`src/rtl/stream_fifo.sv`:
```
// stream_fifo: synchronous stream FIFO carrying one data lane plus {A,F,L} flags with mflags/sflags handshake.
// Define STREAM_FIFO_PKT_EN to enable store-and-forward packet mode (head released only once a full packet is held).
module stream_fifo #(
    parameter int W          = 16,
    parameter int DEPTH_LOG2 = 2
) (
    input  logic                  clk,
    input  logic                  rst,
    input  logic [W-1:0]          uc_d0,
    input  logic [3:0]            uc_mflags,
    output logic [3:0]            cu_sflags,
    output logic [W-1:0]          cd_d0,
    output logic [3:0]            cd_mflags,
    input  logic [3:0]            dc_sflags,
    output logic [DEPTH_LOG2:0]   level
);
    localparam int DEPTH = 1 << DEPTH_LOG2;
    localparam int PW    = DEPTH_LOG2 + 1;
    localparam int AW    = DEPTH_LOG2 > 0 ? DEPTH_LOG2 : 1;

    logic [W+2:0]  mem_q [DEPTH];
    logic [PW-1:0] wr_ptr_q, wr_ptr_d, rd_ptr_q, rd_ptr_d;
    logic [AW-1:0] wr_idx, rd_idx;
    logic [W+2:0]  head;
    logic          full, empty, vld, push, pop;
    logic          unused_dc_bits;

    assign unused_dc_bits = ^dc_sflags[3:1];

    assign wr_idx = DEPTH_LOG2 > 0 ? AW'(wr_ptr_q) : '0;
    assign rd_idx = DEPTH_LOG2 > 0 ? AW'(rd_ptr_q) : '0;
    assign level  = wr_ptr_q - rd_ptr_q;
    assign full   = level == PW'(DEPTH);
    assign empty  = wr_ptr_q == rd_ptr_q;
    assign head   = mem_q[rd_idx];

    // Full comes only from registered pointers, so a same-cycle pop never opens the input.
    assign push     = uc_mflags[0] & ~full;
    assign pop      = vld & ~dc_sflags[0];
    assign wr_ptr_d = wr_ptr_q + PW'(push);
    assign rd_ptr_d = rd_ptr_q + PW'(pop);

    assign cu_sflags = {3'b000, full};
    assign cd_d0     = head[W-1:0];
    assign cd_mflags = {vld ? head[W+2:W] : 3'b000, vld};

`ifdef STREAM_FIFO_PKT_EN
    logic [PW-1:0] pkt_cnt_q, pkt_cnt_d;

    // Count of complete packets (L beats) held; full also releases the head so over-long packets cannot deadlock.
    assign pkt_cnt_d = pkt_cnt_q + PW'(push & uc_mflags[1]) - PW'(pop & head[W]);
    assign vld       = ~empty & ((pkt_cnt_q != '0) | full);

    // Packet counter register.
    always_ff @(posedge clk) begin
        pkt_cnt_q <= rst ? '0 : pkt_cnt_d;
    end
`else
    assign vld = ~empty;
`endif

    // Storage array is deliberately not reset; stale entries are masked by V.
    always_ff @(posedge clk) begin
        if (push) mem_q[wr_idx] <= {uc_mflags[3:1], uc_d0};
    end

    // Read/write pointers; reset discards all entries including any beat in flight.
    always_ff @(posedge clk) begin
        if (rst) begin
            wr_ptr_q <= '0;
            rd_ptr_q <= '0;
        end else begin
            wr_ptr_q <= wr_ptr_d;
            rd_ptr_q <= rd_ptr_d;
        end
    end
endmodule

```
`config.mk`:
```
export PLATFORM = asap7
export DESIGN_NAME = stream_fifo
export DESIGN_NICKNAME = d
export VERILOG_FILES = /design/src/rtl/stream_fifo.sv
export SDC_FILE = /design/constraint.sdc
export NUM_CORES = 1
export LEC_CHECK = 0
export ABC_AREA = 0
export BUFFER_PORTS_ARGS = -buffer_cell BUFx3_ASAP7_75t_R
export CAP_MARGIN = 20
export CORE_UTILIZATION = 40
export CORNER = TC
export CTS_BUF_LIST = BUFx8_ASAP7_75t_R BUFx16f_ASAP7_75t_R
export DETAILED_ROUTE_END_ITERATION = 10
export PLACE_DENSITY_LB_ADDON = 0.3
export SETUP_SLACK_MARGIN = 30.0
export SYNTH_ARGS = -nofsm -noshare
export SYNTH_HDL_FRONTEND = slang
export SYNTH_SLANG_ARGS = --single-unit
export TNS_END_PERCENT = 50
```
`constraint.sdc`:
```
# times in ps, capacitances in fF
create_clock -name clk -period 400 [get_ports clk]
set_clock_uncertainty 15 [all_clocks]
set_input_delay 20 -clock clk [delete_from_list [all_inputs] [get_ports clk]]
set_output_delay 20 -clock clk [all_outputs]
set_load 1 [all_outputs]
```
* After elaboration in Yosys (flattened, before gate mapping)
Memories as Yosys holds them, arrays and structs flattened. A register that Yosys moved wholly into a read port is not among the register bits.
Cells that the tools add are included.
** Storage, ports and cells
- Bits in registers :: 6
- RAM bits :: 76
- Input bits :: 26
- Output and inout bits :: 27
- Word-level logic and storage cells :: 17
- Memories kept :: 1
** Operators by class
- Add/sub/neg operators :: 3
- Eq/ne operators :: 2
- Muxes and demuxes :: 4
- Bitwise logic cells :: 5
** Memories
- mem_q :: words 4, width 19, read ports 1, clocked after Yosys merged registers in 1, write ports 1, RTL line 21 : logic [W+2:0] mem_q [DEPTH];
** Operator list (number)
- 3-bit by 1-bit adder with 3-bit output :: 2
- 3-bit == test :: 1
- 3-bit == test (second input constant) :: 1
- 3-bit 2-to-1 mux :: 1
- 1-bit NOT :: 3
- 3-bit subtractor :: 1
- 1-bit AND :: 2
- 1-bit 2-to-1 mux :: 2
- 2-bit 2-to-1 mux :: 1

* Depth between registers and ports, before layout
Gate-level depths: netlist (run 1).
- Depth after elaboration :: 6
- Gate-level depth with buffers :: 11
- Gate-level depth less buffers :: 7

* Least setup slack after synthesis (run 1)
Ideal clock, no wire load.
- Kind :: reg2reg
- Start :: reg rd_ptr_q[0]
- End :: mem mem_q[1][10] in the netlist's numbering
- Setup time :: 17.0 ps
- Arrival :: 301.6 ps
- Data required time :: 368.0 ps
- Slack :: 66.4 ps
- Stages on the path, launching flop included :: 11
- Buffers on the path :: 4
- Period minus slack after synthesis :: 333.6 ps
- Cells stage by stage :: DFFHQNx1 > BUFx4f > INVx1 > BUFx2 > NAND2x1 > FAx1 > XOR2x2 > BUFx12f > OAI21x1 > BUFx6f > AO21x2
** On the way
- Longest elaborated chain between the ends :: 6
** RTL lines
- start, declared :: RTL line 22 : logic [PW-1:0] wr_ptr_q, wr_ptr_d, rd_ptr_q, rd_ptr_d;
- start signal, assigned :: RTL line 74 : rd_ptr_q <= rd_ptr_d;
- 3-bit subtractor :: RTL line 32 : assign level = wr_ptr_q - rd_ptr_q;
- 3-bit == test :: RTL line 33 : assign full = level == PW'(DEPTH);
- 1-bit NOT :: RTL line 38 : assign push = uc_mflags[0] & ~full;
- 1-bit AND :: RTL line 38
- 1-bit 2-to-1 mux :: RTL line 64 : if (push) mem_q[wr_idx] <= {uc_mflags[3:1], uc_d0};
- 1-bit 2-to-1 mux (implied by the code) :: RTL line 64
- end, declared :: RTL line 21
Every way passes these cells.

* Final worst setup path (run 1)
- Start :: reg rd_ptr_q[1]
- End :: out cd_mflags[3]
** On the way
- Longest elaborated chain between the ends :: 2
** RTL lines
- 3-bit == test :: RTL line 34 : assign empty = wr_ptr_q == rd_ptr_q;
- 3-bit 2-to-1 mux :: RTL line 45 : assign cd_mflags = {vld ? head[W+2:W] : 3'b000, vld};
- end, declared :: RTL line 13 : output logic [3:0] cd_mflags,
Every way passes these cells.

==> results of run 1 <==
path summary, 6_finish.rpt:
kind | from | endpoint | slack, ps | cells after the start
setup / recovery | rd_ptr_q[1] | cd_mflags[3] | 34 | 4
hold / removal | uc_d0[2] | mem_q[0][2] | 2 | 3
setup reg to reg | wr_ptr_q[1] | wr_ptr_q[0] | 41 | 9
hold reg to reg | mem_q[3][5] | mem_q[3][5] | 50 | 2
where the power goes:
part | internal (mW) | leakage, nW | switching, mW
logic | 0.328 | 41.7 | 0.334
registers | 0.451 | 18.8 | 0.0559
clock network | 0.0972 | 2.96 | 0.0889
placed cells by master (no fill, tap or decap), types with 2 or more instances in the layout:
| cell | netlist | routed |
|---|---|---|
| AO21x2 | 45 | 45 |
| BUFx4f | 1 | 2 |
| OA211x2 | 102 | 102 |
| DFFHQNx1 | 82 | 81 |
| TIELOx1 | 1 | 3 |
| AND2x2 | 3 | 3 |
| OAI21x1 | 4 | 4 |
| INVx2 | 0 | 2 |
| INVx1 | 85 | 85 |
| BUFx3 | 14 | 56 |
| NAND2x1 | 25 | 24 |
| XOR2x2 | 2 | 2 |
| NOR2x1 | 19 | 19 |
| INVx3 | 0 | 3 |
| BUFx6f | 6 | 3 |
| AND3x1 | 5 | 5 |
| BUFx8 | 0 | 11 |
| AO31x2 | 2 | 2 |
| AO21x1 | 64 | 64 |
| BUFx2 | 27 | 5 |
| OA21x2 | 5 | 5 |
| XNOR2x2 | 3 | 3 |
metal layers:
layer	vias up	global-route usage	share of wire
M7	-	0	0
M6	0	0	0.0023
M5	2	0.02447	0.029
M4	41	0.02385	0.084
M3	257	0.1534	0.48
M2	2575	0.1796	0.40
M1	1769	-	-
worst reg2reg max path: stages, from the launching register on:
cell and delay [ps]:
DFFHQNx1 74, INVx1 30, FAx1 31, XOR2x2 36, BUFx6f 23, BUFx3 28
BUFx3 35, OA211x2 41, NOR3x1 15, BUFx2 19
area by class of cell:
type                    count  area, um2
clock inverters             5     0.3353
inverters                  86      3.805
flip-flops and latches     82      23.93
well taps                  92      2.683
tie cells                   3     0.1312
multi-input cells         286      29.89
clock buffers              11      1.925
fillers                   800      86.30
repair buffers             66      5.934
cell families (layout without fill, tap and decap cells):
family          Yosys count  count (layout)  share of synthesized area
compound gates          223             223                     0.3767
buf+inv                 138             168                     0.1439
flops                    82              82                     0.3806
simple gates             56              56                    0.07937
xor+xnor                  6               6                    0.01555
fa+ha+maj                 1               1                   0.003249
other cells               1               3                  0.0006962
cells in the mapped netlist:
cell type / number / area share
BUFx4f: 1 / 0.0019
BUFx3: 14 / 0.019
AO21x2: 45 / 0.073
INVx4: 1 / 0.0014
XNOR2x1: 1 / 0.0028
FAx1: 1 / 0.0032
OR3x1: 1 / 0.0014
AO21x1: 64 / 0.089
OA211x2: 102 / 0.19
OAI21x1: 4 / 0.0074
XNOR2x2: 3 / 0.0077
OR2x2: 1 / 0.0014
NOR2x1: 19 / 0.026
BUFx2: 27 / 0.031
NAND2x1: 25 / 0.035
BUFx6f: 6 / 0.014
BUFx12f: 4 / 0.017
OR4x1: 1 / 0.0016
AO31x2: 2 / 0.0074
AND2x2: 3 / 0.0042
DFFHQNx1: 82 / 0.38
NOR3x1: 1 / 0.0026
AND3x1: 5 / 0.0070
XOR2x2: 2 / 0.0051
AO22x1: 1 / 0.0021
INVx1: 85 / 0.059
TIELOx1: 1 / 0.00070
OA21x2: 5 / 0.0081
flip-flops by register name (all words and copies together) (netlist names):
signal    flops
mem_q        76
rd_ptr_q      3
wr_ptr_q      3
repair_timing:
| item | in CTS | in global routing |
|---|---|---|
| setup buffers | 2 | 0 |
| hold buffers | 4 | 1 |
| setup endpoints to repair | 1 | 9 |
| hold endpoints to repair | 5 | 1 |
| pin swaps | 1 | 0 |
| gates resized for setup | 4 | 4 |
metrics by stage:
stage          cell area (um2)  cells
4_1_cts                  68.44    630
3_5_place_dp             65.60    608
3_3_place_gp             65.60    608
6_report                 68.63    631
5_1_grt                  68.63    631
2_1_floorplan            62.91    509
==> metrics.txt, run 1 <==
gpl congestion 0.5195; Worst-path clk slew between 15 and 20 ps; hold crit path type primary input to register; share of cells above drive strength 1 0.4601; largest net degree at the start of global routing 55; Final nets 561; Max Fclk roughly 2700 MHz; critical path required time around 370 ps; status complete, no violations; CP cell instances BUFx4f > OA211x2 > OA21x2 > BUFx3; Starting Density 0.4055; Ys Warns 1; first-pass GRT wire length around 2.1 mm; leakage power 63.44 nW; Fin Hold WS 2.255 ps; core region area roughly 150 um2; antenna diode count 0; # port buffers 46; worst slew pin tran roughly 180 ps; Startpoint Class register; CP Capture Type output port; Inserted Clock Buffers 9; Slew HR 0.4357; CP max-delay cell DFFHQNx2; synthesized cell area 62.83 um2; Die Width around 15 um; final setup margin approximately 34 ps; final wirelength between 1 and 1.5 mm; clk sink count 82; synth unique cells 28; CTS Root Cell BUFx8; grt ovf 0; HPWL after DPL between 800 and 900 um; Post-DRT Antenna Nets 0; clock latency on the worst-skew pair ~55 ps; Detailed Routing Iterations Pass 1 4; CTS Buffer Depth 2; pwr/cell area roughly 20000 nW/um2; wire length on M3 ~640 um; worst-path fanout max 54; Rows 46; Max-cap violations 0; Crit path max-delay family compound AO/OA/AOI/OAI gates; final core occ 0.4430; CTS tree built; Die Y-Extent ~15 um; Ports 53; Final Max Tran Viols 0; Avg Cell Area, Syn about 0.12 um2; VDD IR max 0.004271 V; DRC Markers 0; setup TNS 0 ps; vias in the first global route around 4200; Final min period 366.2 ps; DR vias 4644; cell count after synthesis about 500; total power around 1.4 mW; M2 wire length around 530 um; Synth Register Bits between 80 and 90; GRT Util Overall 0.07836; final period utilization 0.9155; area delta synth->final 9.237%; Fin. Hold Viols 0; M4 Routed Length approximately 110 um; CP Class register to output port; vias per cell approximately 7.4; sequential area share after synthesis 0.3806; Final setup violation count 0; routed len/inst 2.108 um; unrepaired setup endpoints after global routing no; CP Buf/Inv Count 2; pre-CTS WS slightly below 30 ps; full die area ~210 um2; DR iter-0 viols 150; H-tree lvl count 3; max incr delay on CP roughly 74 ps; Critical Path AT 331 ps
(Power assumes the default switching activity.)
==> run 2: changes to the inputs <==
- RECOVER_POWER: default -> 50
==> run 2 against run 1 <==
  * Core utilization fell by 0.26 points
  * Combinational power down 3.0%
  * Cell count did not move
  * Worst setup slack lost 6.9 ps
  * Sequential share of layout area increased by 0.21 points
  * Critical path depth unchanged
  * Critical path type unchanged
  * Largest power group unchanged
==> metrics.txt, run 2 (synthesized netlist as in run 1, its figures left out) <==
area delta synth->final 8.587%; H-tree lvl count 3; gpl congestion 0.5195; GRT Util Overall 0.07836; Final nets approximately 560; core region area 154.9 um2; CTS Buffer Depth 2; DRC Markers 0; max incr delay on CP roughly 73 ps; pre-CTS WS ~29 ps; setup TNS 0 ps; Inst Count DP between 600 and 700; routed len/inst roughly 2.1 um; CTS tree built; Top reg by flops mem_q; Detailed Routing Iterations Pass 1 4; Final min period about 370 ps; share of cells above drive strength 1 0.4564; DR iter-0 viols roughly 140; hold depth 3; Rows between 40 and 50; final wirelength around 1.3 mm; Critical Path AT around 340 ps; vias per cell between 7 and 8; Inserted Clock Buffers 9; CP Capture Type output port; worst-path fanout max between 50 and 60; Die Y-Extent 14.53 um; HPWL after DPL between 800 and 900 um; unrepaired setup endpoints after global routing no; CTS Root Cell BUFx8; Die Width about 15 um; DR vias roughly 4600; Max-cap violations 0; worst slew pin tran 196.4 ps; Fin. Hold Viols 0; pwr/cell area approximately 20000 nW/um2; CP Class register to output port; critical path required time around 370 ps; Slew HR 0.3861; VDD IR max 0.004132 V; CP cell instances BUFx4f > OA211x2 > OA21x2 > BUFx3; Post-DRT Antenna Nets 0; clk sink count 82; first-pass GRT wire length 2.094 mm; Worst-path clk slew 17 ps; leakage power 62.39 nW; CP max-delay cell DFFHQNx2; final setup margin ~27 ps; Reg2Reg Depth 9; status complete, no violations; Starting Density 0.4055; Ports 53; CP Buf/Inv Count 2; Final setup violation count 0; most frequent cells in the layout OA211x2 (102), INVx1 (86), DFFHQNx1 (81); Largest register FFs 76; antenna diode count 0; Max Fclk 2680 MHz; Top Registers mem_q: 76 flops, rd_ptr_q: 3 flops, wr_ptr_q: 3 flops; Crit path max-delay family compound AO/OA/AOI/OAI gates; full die area around 210 um2; hold crit path type primary input to register; Startpoint Class register; grt ovf 0; clock latency on the worst-skew pair roughly 54 ps; total power 1.334 mW; largest net degree at the start of global routing 55; most common cell after layout, fill and taps aside OA211x2; # port buffers 46; final period utilization 0.9327; Non-Filler Instances 631; R2R setup slack 33 ps; vias in the first global route ~4200; Crit. path cell count 4; Final Max Tran Viols 0; final core occ 0.4403
==> run 2: where the power goes <==
group / internal, mW / leakage (nW) / switching (mW) / total, mW
logic: 0.312 / 40.7 / 0.329 / 0.641
clock network: 0.0973 / 2.96 / 0.0887 / 0.186
registers: 0.451 / 18.8 / 0.0558 / 0.507
==> run 2: routing by layer <==
metal / global-route usage / vias to the layer above / routed length [um]
M6: 0 / 0 / 0
M2: 0.1796 / 2522 / 522
M7: 0 / - / 0
M4: 0.02385 / 42 / 122
M3: 0.1534 / 263 / 644
M5: 0.02447 / 0 / 39
M1: - / 1769 / -
==> run 2: worst paths after layout <==
path	from	end
setup / recovery	rd_ptr_q[1]	cd_mflags[3]
hold / removal	uc_d0[2]	mem_q[0][2]
setup reg to reg	wr_ptr_q[1]	wr_ptr_q[0]
hold reg to reg	mem_q[3][5]	mem_q[3][5]
==> run 2: worst reg2reg max path, delay by kind of cell (launching register included) <==
kind	cells	stage delay [ps]
buf+inv	5	145
simple gates	1	15
fa+ha+maj	1	31
flops	1	73
xor+xnor	1	35
compound gates	1	41
==> run 2: cell type report <==
type                    count  area (um2)
multi-input cells         286       29.83
well taps                  92       2.683
flip-flops and latches     82       23.93
clock inverters             5      0.3353
fillers                   806       86.71
clock buffers              11       1.925
tie cells                   3      0.1312
repair buffers             66       5.628
inverters                  86       3.762
==> run 2: per-stage QoR <==
stage | instance area (um2) | hold slack, ps
3_3_place_gp | 65.60 | 20.16
5_1_grt | 68.22 | 0.2027
3_5_place_dp | 65.60 | 21.21
2_1_floorplan | 62.91 | 1.868
6_report | 68.22 | 3.184
4_1_cts | 68.44 | 1.536
==> run 2: what timing repair did <==
| item | 4_1_cts | 5_1_grt |
|---|---|---|
| endpoints found under the setup margin | 1 | 9 |
| hold buffers | 4 | 1 |
| setup buffers | 2 | 0 |
| resized for setup | 4 | 4 |
| gates cloned | 0 | 0 |
| endpoints found under the hold margin | 5 | 1 |
| pin swaps | 1 | 0 |
==> run 3: changes to the inputs <==
- SETUP_SLACK_MARGIN: 30.0 -> 40.0
==> run 3 against run 2 <==
  * Final area increased by 0.32%
  * Core utilization up 0.14 points
  * Maximum frequency grew 0.73%
  * Clock power about the same
  * Sequential power hardly changed
  * Clock-buffer cell count unchanged
  * Register-to-register slack worse by 2 ps
  * First-iteration DRC count shrank 2.2%
  * Sequential cell count stayed put
  * Die area unchanged
  * Critical path depth unchanged
  * Via count increased by 0.54%
  * Critical endpoint unchanged
  * Largest cell class unchanged
==> metrics.txt, run 3 (synthesized netlist as in run 1, its figures left out) <==
DR vias about 4600; Inst Count DP between 600 and 700; worst slew pin tran roughly 180 ps; most frequent cells in the layout OA211x2 (102), INVx1 (86), DFFHQNx1 (81); share of cells above drive strength 1 0.4603; switching part of the total power 0.3551; Fin. Hold Viols 0; area delta synth->final 8.935%; Die Width ~15 um; CP Capture Type output port; Detailed Routing Iterations Pass 1 4; final wirelength between 1 and 1.5 mm; Ports 53; clock latency on the worst-skew pair roughly 55 ps; Int Pwr roughly 0.86 mW; vias in the first global route 4235; unrepaired setup endpoints after global routing yes; Crit Reg-Reg Endpoint wr_ptr_q[0]; Crit Reg-Reg Startpoint wr_ptr_q[1]; Rows 46; Starting Density 0.4055; wire length on M3 approximately 640 um; full die area around 210 um2; Critical Path AT 335 ps; R2R setup slack a little over 30 ps; clock network power share 0.139; antenna diode count 0; core region area roughly 150 um2; setup TNS 0 ps; grt ovf 0; H-tree lvl count 3; CTS Buffer Depth 2; Final setup violation count 0; M4 Routed Length between 100 and 150 um; crit path to cd_mflags[3]; CTS Root Cell BUFx8; # port buffers 46; Area after DPL between 60 and 70 um2; leakage power about 63 nW; Largest register FFs 76; Worst-path clk slew approximately 17 ps; largest net degree at the start of global routing 55; Psw about 0.47 mW; Max Fclk 2700 MHz; clk sink count slightly above 80; Final min period roughly 370 ps; first-pass GRT wire length 2.091 mm; critical path required time between 300 and 400 ps; Critical Path Source rd_ptr_q[1]; DR iter-0 viols approximately 130; DRC Markers 0; final period utilization 0.9260; status complete, no violations; GRT Util Overall 0.07829; Non-Filler Instances roughly 630; Finished Cell Area just under 70 um2; Slew HR 0.4384; Post-DRT Antenna Nets 0; Top reg by flops mem_q; part of the power in registers 0.379; Die Y-Extent ~15 um; Reg2Reg Depth 9; Final nets 563; vias per cell around 7.3; routed len/inst between 2 and 2.5 um; Final Max Tran Viols 0; hold crit path type primary input to register; pwr/cell area between 15000 and 20000 nW/um2; Startpoint Class register; most common cell after layout, fill and taps aside OA211x2; total power ~1.3 mW; CP Class register to output port; Top Registers mem_q: 76 flops, rd_ptr_q: 3 flops, wr_ptr_q: 3 flops; Max-cap violations 0; M2 wire length approximately 520 um; combinational share of power 0.482; VDD IR max 0.004254 V; worst-path fanout max 54; HPWL after DPL 820.1 um; gpl congestion a little over 0.5; Inserted Clock Buffers 9; CTS tree built
==> run 3: changes by cell type in the layout (fill, tap and decap cells not counted) <==
| cell | change |
|---|---|
| BUFx2 | +1 |
| NAND2x1 | -1 |
| NAND2x2 | +1 |
| BUFx5 | +1 |
| BUFx4f | -1 |
| BUFx3 | +1 |
==> run 3: critical path, cell delays in order, from the launching register on <==
cell and delay [ps]:
DFFHQNx2 72, BUFx5 47, OA211x2 67, OA21x2 26
BUFx3 18
==> run 3: repair_timing <==
| action | in CTS | in global routing |
|---|---|---|
| hold buffers | 4 | 1 |
| resized for setup | 6 | 3 |
| pin swaps | 1 | 0 |
| hold endpoints to repair | 5 | 1 |
| setup buffers | 2 | 2 |
| endpoints found under the setup margin | 53 | 13 |
==> run 3: power by group through the flow <==
stage	registers (mW)	clock network, mW	logic [mW]
after floorplan	0.510	0	0.575
after CTS	0.507	0.187	0.663
after global routing	0.512	0.195	0.682
after global placement	0.516	0	0.639
final	0.506	0.186	0.645
after detailed placement	0.517	0	0.646
==> run 3: worst min-delay path by stage <==
| stage | from | endpoint | slack, ps | depth (start not counted) |
|---|---|---|---|---|
| 2_1_floorplan | rst | wr_ptr_q[0] | 2 | 1 |
| 5_1_grt | uc_mflags[2] | mem_q[3][17] | 0.2 | 3 |
| 4_1_cts | uc_d0[2] | mem_q[0][2] | 2 | 3 |
| 3_5_place_dp | rst | wr_ptr_q[0] | 21 | 2 |
| 3_3_place_gp | rst | wr_ptr_q[0] | 20 | 2 |
| 6_report | uc_d0[2] | mem_q[0][2] | 2 | 3 |
==> run 3: area by class of cell <==
cell class                      instances  area, um2
Timing Repair Buffer                   68      5.788
Inverter                               86      3.762
Fill cell                             810      86.49
Tap cell                               92      2.683
Multi-Input combinational cell        286      29.89
Sequential cell                        82      23.93
Clock buffer                           11      1.925
Clock inverter                          5     0.3353
Tie cell                                3     0.1312
==> run 3: routing by layer <==
layer	track usage	vias to the layer above	part of all wire
M6	0	0	0.0023
M3	0.1534	264	0.48
M1	-	1773	-
M2	0.1792	2537	0.39
M5	0.02447	2	0.029
M4	0.02385	45	0.095
M7	0	-	0
==> run 3: stage by stage <==
step | worst slack (ps) | utilization | hold slack [ps]
2_1_floorplan | 66.44 | - | 1.868
3_3_place_gp | 32.59 | 0.4234 | 20.16
3_5_place_dp | 28.95 | 0.4234 | 21.21
4_1_cts | 43.74 | 0.4423 | 1.536
5_1_grt | 19.77 | 0.4417 | 0.2027
6_report | 29.61 | 0.4417 | 2.101
